<file path="src/rtl/prio_dec_pkg.sv">
// Shared types and helpers for the one-hot decoder buffer.
// Holds the FIFO occupancy state, the hit counter width and the one-hot helper.
package prio_dec_pkg;

   typedef enum logic [1:0] {
      EMPTY,
      PARTIAL,
      FULL
   } dec_state_e;

   localparam int HIT_CNT_W = 8;

   // Widest one-hot word the helper can build; callers cast down to OUT_W.
   localparam int MAX_OUT_W = 256;

   function automatic logic [MAX_OUT_W-1:0] onehot_f(input int unsigned idx);
      return MAX_OUT_W'(1) << idx;
   endfunction

endpackage

</file>
<file path="src/rtl/idx_fifo.sv">
// Index FIFO: storage, wrapping pointers, occupancy count and derived state.
// Ports: clk, rst (sync, active-high), push/din write, pop/dout head, state.
module idx_fifo
   import prio_dec_pkg::*;
#(
   parameter int IDX_W = 2,
   parameter int DEPTH = 2
) (
   input  logic             clk,
   input  logic             rst,
   input  logic             push,
   input  logic [IDX_W-1:0] din,
   input  logic             pop,
   output logic [IDX_W-1:0] dout,
   output dec_state_e       state
);

   localparam int PTR_W = $clog2(DEPTH);
   localparam int CNT_W = $clog2(DEPTH + 1);

   logic [IDX_W-1:0] mem [DEPTH];
   logic [PTR_W-1:0] wr_ptr;
   logic [PTR_W-1:0] rd_ptr;
   logic [CNT_W-1:0] count;

   // Storage is left unreset; count gates every read of it.
   always_ff @(posedge clk) begin
      if (push) begin
         mem[wr_ptr] <= din;
      end
   end

   always_ff @(posedge clk) begin
      if (rst) begin
         wr_ptr <= '0;
         rd_ptr <= '0;
         count  <= '0;
      end else begin
         if (push) begin
            wr_ptr <= wr_ptr + PTR_W'(1);
         end
         if (pop) begin
            rd_ptr <= rd_ptr + PTR_W'(1);
         end
         unique case ({push, pop})
            2'b10:   count <= count + CNT_W'(1);
            2'b01:   count <= count - CNT_W'(1);
            default: count <= count;
         endcase
      end
   end

   always_comb begin
      state = PARTIAL;
      if (count == '0) begin
         state = EMPTY;
      end else if (count == CNT_W'(DEPTH)) begin
         state = FULL;
      end
   end

   assign dout = mem[rd_ptr];

endmodule

</file>
<file path="src/rtl/onehot_decoder_buf.sv">
// Buffered binary-to-one-hot line decoder with valid/ready streams.
// Ports: clk, rst (sync, active-high); in_valid/in_ready/in_idx input stream;
// out_valid/out_ready/out_onehot output stream; hit_clr, hit_cnt per-line
// pop counters, present only when PRIO_DEC_HIT_CNT_EN is defined.
module onehot_decoder_buf
   import prio_dec_pkg::*;
#(
   parameter int IDX_W = 2,
   parameter int DEPTH = 2
) (
   input  logic                       clk,
   input  logic                       rst,
   input  logic                       in_valid,
   output logic                       in_ready,
   input  logic [IDX_W-1:0]           in_idx,
   output logic                       out_valid,
   input  logic                       out_ready,
   output logic [(1<<IDX_W)-1:0]      out_onehot,
   input  logic                       hit_clr,
   output logic [(1<<IDX_W)*8-1:0]    hit_cnt
);

   localparam int OUT_W = 1 << IDX_W;

   logic             push;
   logic             pop;
   logic [IDX_W-1:0] head;
   dec_state_e       state;

   // No bypass: a full FIFO refuses input even if it pops this cycle.
   assign in_ready  = !rst && (state != FULL);
   assign out_valid = (state != EMPTY);
   assign push      = in_valid && in_ready;
   assign pop       = out_valid && out_ready;

   idx_fifo #(
      .IDX_W (IDX_W),
      .DEPTH (DEPTH)
   ) u_fifo (
      .clk   (clk),
      .rst   (rst),
      .push  (push),
      .din   (in_idx),
      .pop   (pop),
      .dout  (head),
      .state (state)
   );

   assign out_onehot = out_valid ? OUT_W'(onehot_f(32'(head))) : '0;

`ifdef PRIO_DEC_HIT_CNT_EN
   logic [HIT_CNT_W-1:0] cnt [OUT_W];

   // Clear wins over a same-cycle increment; counters saturate.
   always_ff @(posedge clk) begin
      for (int i = 0; i < OUT_W; i++) begin
         if (rst || hit_clr) begin
            cnt[i] <= '0;
         end else if (pop && head == IDX_W'(i) && cnt[i] != '1) begin
            cnt[i] <= cnt[i] + HIT_CNT_W'(1);
         end
      end
   end

   for (genvar g = 0; g < OUT_W; g++) begin : g_hit
      assign hit_cnt[HIT_CNT_W*g +: HIT_CNT_W] = cnt[g];
   end
`else
   logic unused_hit_clr;
   assign unused_hit_clr = hit_clr;
   assign hit_cnt        = '0;
`endif

endmodule
</file>
<file path="config.mk">
export PLATFORM = ihp-sg13g2
export DESIGN_NAME = onehot_decoder_buf
export DESIGN_NICKNAME = d
export VERILOG_FILES = /design/src/rtl/prio_dec_pkg.sv /design/src/rtl/idx_fifo.sv /design/src/rtl/onehot_decoder_buf.sv
export SDC_FILE = /design/constraint.sdc
export NUM_CORES = 1
export LEC_CHECK = 0
export BUFFER_PORTS_ARGS = -buffer_cell sg13g2_buf_4
export CAP_MARGIN = 20
export CORE_AREA = 18 18 81 84
export CTS_CLUSTER_DIAMETER = 120
export DETAILED_ROUTE_END_ITERATION = 10
export DIE_AREA = 0 0 99 102
export PLACE_DENSITY_LB_ADDON = 0.12
export SKIP_LAST_GASP = 1
export SYNTH_ARGS = -nofsm -noshare
export SYNTH_HDL_FRONTEND = slang
export SYNTH_SLANG_ARGS = --single-unit
</file>
<file path="constraint.sdc">
create_clock -name clk -period 0.9 [get_ports clk]
set_clock_uncertainty 0.2 [all_clocks]
set_input_delay 0.09 -clock clk [delete_from_list [all_inputs] [get_ports clk]]
set_output_delay 0.09 -clock clk [all_outputs]
set_load 0.01 [all_outputs]
</file>
# Word level (Yosys, flattened, before mapping)
# Memories as Yosys holds them, arrays and structs flattened. A register that Yosys moved wholly into a read port is not among the register bits.
# Index checks and enable logic that the tools add are counted.
# word_totals
reg_bits	4
latchBits	0
ramBits	4
mem_bits_ro	0
in_bits	7
word_cells	28
memories	1
# op_classes
n_addsub	4
mul	0
div	0
order_cmp	0
n_eq_ne	4
n_shift	1
n_mux	8
bitwise_logic	0
reduce_logical	7
# memory_table
name	depth	word_bits	read_ports	rd_clocked_by_memory_dff	wr	line_no	source
u_fifo.mem	2	2	1	1	1	idx_fifo.sv:21	logic [IDX_W-1:0] mem [DEPTH];
# op_table
cell	count
== test 2 bit (second input constant)	2
2-to-1 mux 1 bit	4
2-to-1 mux 2 bit	2
2-to-1 mux 4 bit	1
one-hot mux 2 bit (2 select lines)	1
nonzero test 2 bit	2
<< shifter 1 x 2 -> 4 bit (first input constant)	1
logical AND 1 bit	3
adder 1 bit (second input constant)	2
adder 2 x 1 -> 2 bit (second input constant)	1
== test 2 x 1 -> 1 bit (second input constant)	1
zero test 2 bit	1
inequality test 2 bit (second input constant)	1
subtractor 2 x 1 -> 2 bit (second input constant)	1
zero test 1 bit	1

# Longest topological paths before layout
# Gate-level depths: netlist (run 1).
# depth
word_depth	8
depth_mapped	3

# Modules after synthesis
# A second synthesis (run 1) with hierarchy kept.
# unflattened
hier_cells	81
hier_area_um2	1088.6
# by_module_without_submodules
mod	instances	cells_each	area_each_um2
idx_fifo	1	35	743.9
onehot_decoder_buf	1	46	344.7

# Worst setup path after synthesis (run 1)
# Ideal clock, no wire load.
# synth_path
path_kind	register -> register
from	register u_fifo.count[0]
to	memory u_fifo.mem[1][1]
setup_ps	118
arrival_time_ps	615
path_slack_ps	-33
path_stages_with_launch	4
cell_sequence	dfrbpq_1 -> nand2b_2 -> nand3_1 -> mux2_1
# synth_between
elab_chain_len	8
# synth_lines
element	line_no	source
start: declaration	idx_fifo.sv:24	logic [CNT_W-1:0] count;
start signal: assignment	idx_fifo.sv:46	2'b10: count <= count + CNT_W'(1);
start signal: assignment	idx_fifo.sv:47	2'b01: count <= count - CNT_W'(1);
start signal: assignment	idx_fifo.sv:48	default: count <= count;
== test 2 bit	idx_fifo.sv:57	end else if (count == CNT_W'(DEPTH)) begin
2-to-1 mux 2 bit	idx_fifo.sv:57	
2-to-1 mux 2 bit (*)	idx_fifo.sv:55	if (count == '0) begin
inequality test 2 bit (*)	onehot_decoder_buf.sv:31	assign in_ready = !rst && (state != FULL);
logical AND 1 bit (*)	onehot_decoder_buf.sv:31	
logical AND 1 bit (*)	onehot_decoder_buf.sv:33	assign push = in_valid && in_ready;
2-to-1 mux 1 bit (*)	idx_fifo.sv:28	if (push) begin
2-to-1 mux 1 bit (implied by the code) (*)	idx_fifo.sv:29	mem[wr_ptr] <= din;
end: declaration	idx_fifo.sv:21	
# Every way passes the cells marked *; elsewhere a longest branch is shown, timed or not.

==> impl_metrics.ini, run 1 <==
[setup_path]
worst_setup_path_end_kind = output pin
startpoint_type = flop
worstSetupPathType = reg2out
arrival_ns = 0.73
crit_slowest_cell = dfrbpq_2
path_buf_inv = 1
cp.required_ns = 0.61
path_cells = nor2b_2 -> a22oi_1 -> nor2_1 -> buf_4
critPathMaxStageDelay_ns = 0.21
path_max_fanout = 4
crit_family = flip-flops

[floorplanning]
initial_core_util_pct = 29.0
ioPinCount = 45
n_tap_cell = 0
dieArea_mm2 = 0.0101
die_y_um = 102
rows = 17
die_w_um = 99
coreArea_mm2 = 0.00401

[drt]
wirelength_um = 2550
routed_via_density = 4.02
ant_nets = 0
drtPass1Iterations = 3
via_count = 539
drt_iter0_drc = 10
wire_per_inst_um = 19.0
drc = 0

[finish]
fill_cells = 256
layout_commonest_cell = tielo
final_cell_mix = tielo, buf_1, buf_4
regArea_um2 = 448
multi_input_area_um2 = 477
area_growth_pct = 45.8
diodes = 0
layout-drive-gt1-share_pct = 24.6
nets = 142
final_cells = 134

[global_routing]
grt_remaining_overflow = 0
grt_usage_pct = 3.59
grt_pass1_vias = 599
grt_pass1_wl_um = 3880
grt_max_degree = 6
antenna_found_initial = 0

[yosys]
netlist.area_leader.share_pct = 37.9
synthesis.area_mm2 = 0.00116
ys_ff_latch = 9
netlist_instances = 88
synth_cell_types = 21
yosysSeqAreaShare_pct = 37.9
syn_area_per_cell_um2 = 13.2
yosys-top-cells-area = dfrbpq_1, buf_1, mux2_1
yosysWarnings = 1
synth_largest_area_cell = dfrbpq_1

[clocking]
cts_buffers = 3
cts_root_buf = buf_2
cts.clk_slew.worst_paths_ns = 0.07
htreeDepth = 1
cts_sinks = 9
cts_tree = built
clk_latency_ns = 0.16
clock_path_buffers = 2

[sta]
finalCritPeriodShare_pct = 114
fin_ws_ns = -0.124
rsz0062_at_grt = true
hold_viol = 0
tightest_slew_ns = 0.138
slew_headroom_pct = 94.5
drv_fanout = 0
setup_viol = 15
drv_slew = 0
fmax_ghz = 0.977
min_period_ns = 1.02

[power]
leakagePower_nw = 153
cellPowerDensity_mw_per_mm2 = 626
ir_drop_mv = 3.30

[place]
dp.cells = 119
place_ws_ns = -0.0151
place.gp.congestion = 0.508
hpwl_um = 2040
port_buffers = 11

[status]
violations = negative setup slack
status = finished, violations left

[hold_path]
hp-class = in2reg

[job]
drv_cap = 0
repair_timing:
action                                  CTS  global route
hold buffers                              6             0
setup buffers                             3             2
gates resized for setup                   7             7
endpoints found under the setup margin   15            15
pin swaps                                 6             4
hold endpoints to repair                  8             0
worst reg2reg max path, stage delays in order, from the launching register on:
cell      delay [ns]
dfrbpq_2        0.22
nor2b_2         0.09
buf_2           0.07
nor3_2          0.10
mux2_1          0.18
through the flow:
stage | area (µm²) | total power, mW | hold WS, ns | utilization, % | setup TNS (ns)
floorplan | 1450 | 0.806 | -0.0573 | - | 0
global placement | 1480 | 0.864 | 0.0406 | 36.8 | -0.0488
detailed placement | 1480 | 0.866 | 0.0414 | 36.8 | -0.0539
CTS | 1650 | 1.06 | -0.000566 | 41.1 | -1.16
global route | 1700 | 1.12 | 0.0102 | 42.4 | -1.90
finish | 1700 | 1.06 | 0.00776 | 42.4 | -1.13
per-layer routing:
metal	wire (µm)	share of wire, %	global-route usage [%]	vias to the layer above
Metal3	981	39	5.39	4
Metal4	8	0.31	0	0
Metal2	1560	61	9.36	220
Metal5	0	0	0	-
Metal1	-	-	-	315
cells in the mapped netlist:
master,instances
nand3b_1,4
dfrbpq_1,9
nor3_2,1
tiehi,1
buf_1,32
nand2b_1,3
inv_1,3
o21ai_1,2
nand2b_2,1
nor2b_1,1
nand3_1,4
a21o_1,1
tielo,1
xor2_1,1
nor2_1,8
a21oi_1,6
mux2_1,4
and2_1,1
nor2b_2,2
a22oi_1,2
mux2_2,1
final cells by class:
type                            instances  area share [%]
Inverter                                3            1.07
Clock inverter                          1           0.321
Multi-Input combinational cell         42            28.1
Sequential cell                         9            26.4
Timing Repair Buffer                   35            25.0
Tie cell                               41            17.5
Clock buffer                            3            1.60
power by group:
part           total, mW  switching [mW]  internal (mW)
Combinational      0.236           0.110          0.126
Sequential         0.657          0.0397          0.618
Clock              0.171           0.100         0.0700
logic make-up (layout without fill, tap and decap cells):
| family | after synthesis | in the layout | synth area share (%) |
|---|---|---|---|
| AO/OA/AOI/OAI | 11 | 11 | 9.18 |
| XOR/XNOR | 1 | 1 | 1.25 |
| buffers and inverters | 35 | 42 | 21.3 |
| flip-flops | 9 | 9 | 37.9 |
| multiplexers | 5 | 5 | 7.94 |
| other | 2 | 41 | 1.25 |
| AND/OR/NAND/NOR | 25 | 25 | 21.2 |
path summary, 6_finish.rpt:
check / start / to / slack (ns) / cells past startpoint
worst max-delay path: flop / out_onehot[0] / -0.12 / 4
worst min-delay path: out_ready / u_fifo.count[1] / 0.008 / 4
worst max register to register: u_fifo.count[1] / u_fifo.mem[0][1] / -0.07 / 4
worst min register to register: u_fifo.wr_ptr / u_fifo.wr_ptr / 0.15 / 2
(Power assumes the default switching activity.)
==> run 2: changes to the inputs <==
--- a/config.mk
+++ b/config.mk
@@ -7,10 +7,9 @@
 export LEC_CHECK = 0
 export BUFFER_PORTS_ARGS = -buffer_cell sg13g2_buf_4
 export CAP_MARGIN = 20
-export CORE_AREA = 18 18 81 84
+export CORE_UTILIZATION = 30
 export CTS_CLUSTER_DIAMETER = 120
 export DETAILED_ROUTE_END_ITERATION = 10
-export DIE_AREA = 0 0 99 102
 export PLACE_DENSITY_LB_ADDON = 0.12
 export SKIP_LAST_GASP = 1
 export SYNTH_ARGS = -nofsm -noshare
==> impl_metrics.ini, run 2 (synthesis gave the netlist of run 1 again) <==
[status]
status = finished, violations left
violations = negative setup slack

[power]
combPwrFrac_pct = 25.5
ir_drop_mv = 4.40
p_seq_share_pct = 60.1
cellPowerDensity_mw_per_mm2 = 614
p_sw_mw = 0.249
leakagePower_nw = 136
clock_power_share_pct = 14.4
power_switching_share_pct = 22.8
power.total_mw = 1.09
internal-power_mw = 0.845

[sta]
drv_fanout = 0
fin_tns_setup_ns = -1.23
hold_viol = 0
fmax_ghz = 0.967
finalCritPeriodShare_pct = 115
tightest_slew_ns = 0.141
slew_headroom_pct = 94.4
drv_slew = 0
setup_viol = 15
holdWs_ns = 0.0216
rsz0062_at_grt = true
fin_ws_ns = -0.134
min_period_ns = 1.03

[drt]
wire_per_inst_um = 17.6
drc = 0
top_layer_used = Metal5
wl_metal3_um = 912
drtPass1Iterations = 5
ant_nets = 0
wirelength_um = 2350
drt_iter0_drc = 12
routed_via_density = 4.11
via_count = 547
wl_metal2_um = 1400
metal4_length_um = 23

[clocking]
cts.clk_slew.worst_paths_ns = 0.06
htreeDepth = 1
cts_buffers = 3
cts_root_buf = buf_2
clk_latency_ns = 0.16
clock_path_buffers = 2
cts_tree = built
cts_sinks = 9

[setup_path]
startpoint_type = flop
r2r_setup_slack_ns = -0.09
crit_family = flip-flops
critPathMaxStageDelay_ns = 0.22
reg2reg_from = u_fifo.count[0]
arrival_ns = 0.74
worst_setup_path_end_kind = output pin
path_cells = nor2b_2 -> a22oi_1 -> nor2_2 -> buf_4
path_buf_inv = 1
cp.required_ns = 0.61
r2r_end = u_fifo.mem[0][0]
worstSetupPathType = reg2out
path_max_fanout = 5
r2r_cells = 5
crit_slowest_cell = dfrbpq_2
path_depth = 4

[place]
dp.cells = 120
dpl_cell_area_mm2 = 0.00148
place.gp.congestion = 0.458
hpwl_um = 1910
port_buffers = 11

[finish]
stdcell_area_mm2 = 0.00178
fill_cells = 218
final_cells = 133
nets = 141
final_cell_mix = tielo, tiehi, buf_4
layout_commonest_cell = tielo
diodes = 0
area_growth_pct = 53.0
layout-drive-gt1-share_pct = 32.3

[job]
drv_cap = 0

[floorplanning]
die_w_um = 97.3
n_tap_cell = 0
dieArea_mm2 = 0.00947
rows = 16
ioPinCount = 45
coreArea_mm2 = 0.00374
initial_core_util_pct = 31.1
die_y_um = 97.3

[global_routing]
antenna_found_initial = 0
grt_max_degree = 7
grt_pass1_wl_um = 3640
grt_usage_pct = 3.61
grt_remaining_overflow = 0
grt_pass1_vias = 571

[hold_path]
whs_path_depth = 4
worstHoldStart = out_ready
min_to = u_fifo.count[0]
hp-class = in2reg
run 2: worst min-delay path, cell delays in order:
cell     delay [ns]
buf_4          0.07
and2_1         0.07
a21oi_1        0.06
a21oi_2        0.06
run 2: worst max path at each step:
stage | start | to | slack [ns]
after floorplan | u_fifo.count[1] | u_fifo.mem[0][0] | 0.001
after global routing | flop | out_onehot[3] | -0.20
final | flop | out_onehot[0] | -0.13
after CTS | flop | out_onehot[0] | -0.15
after global placement | u_fifo.count[1] | u_fifo.mem[0][1] | -0.02
after detailed placement | u_fifo.count[1] | u_fifo.mem[0][1] | -0.03
run 2: layout make-up:
cell class | count | area (µm²) | area share [%]
multi-input combinational | 42 | 501 | 28.1
tie | 41 | 298 | 16.7
sequential | 9 | 448 | 25.2
clock inverter | 1 | 5.44 | 0.305
clock buffer | 3 | 27.2 | 1.53
timing repair buffer | 34 | 481 | 27.0
inverter | 3 | 21.8 | 1.22
run 2: power groups by stage:
stage                     Sequential [mW]  Combinational [mW]  Clock (mW)
after floorplan                     0.652               0.154           0
after global placement              0.662               0.201           0
after detailed placement            0.662               0.204           0
after CTS                           0.655               0.240       0.168
after global routing                0.662               0.308       0.191
final                               0.657               0.279       0.158
run 2: per-layer routing:
layer | vias up | global-route usage (%)
Metal1 | 313 | -
Metal2 | 222 | 10.2
Metal3 | 10 | 4.96
Metal4 | 2 | 0
Metal5 | - | 0
run 2: repair_timing:
action	in CTS	in global routing
endpoints found under the setup margin	13	15
pin swaps	4	6
hold buffers	5	0
setup buffers	3	2
endpoints found under the hold margin	9	0
resized for setup	12	14
run 2: per-stage QoR:
| stage | util [%] | setup WS, ns |
|---|---|---|
| 4_1_cts | 45.0 | -0.146 |
| 2_1_floorplan | - | 0.00148 |
| 6_report | 47.6 | -0.134 |
| 3_3_place_gp | 39.6 | -0.0172 |
| 3_5_place_dp | 39.6 | -0.0256 |
| 5_1_grt | 47.6 | -0.197 |
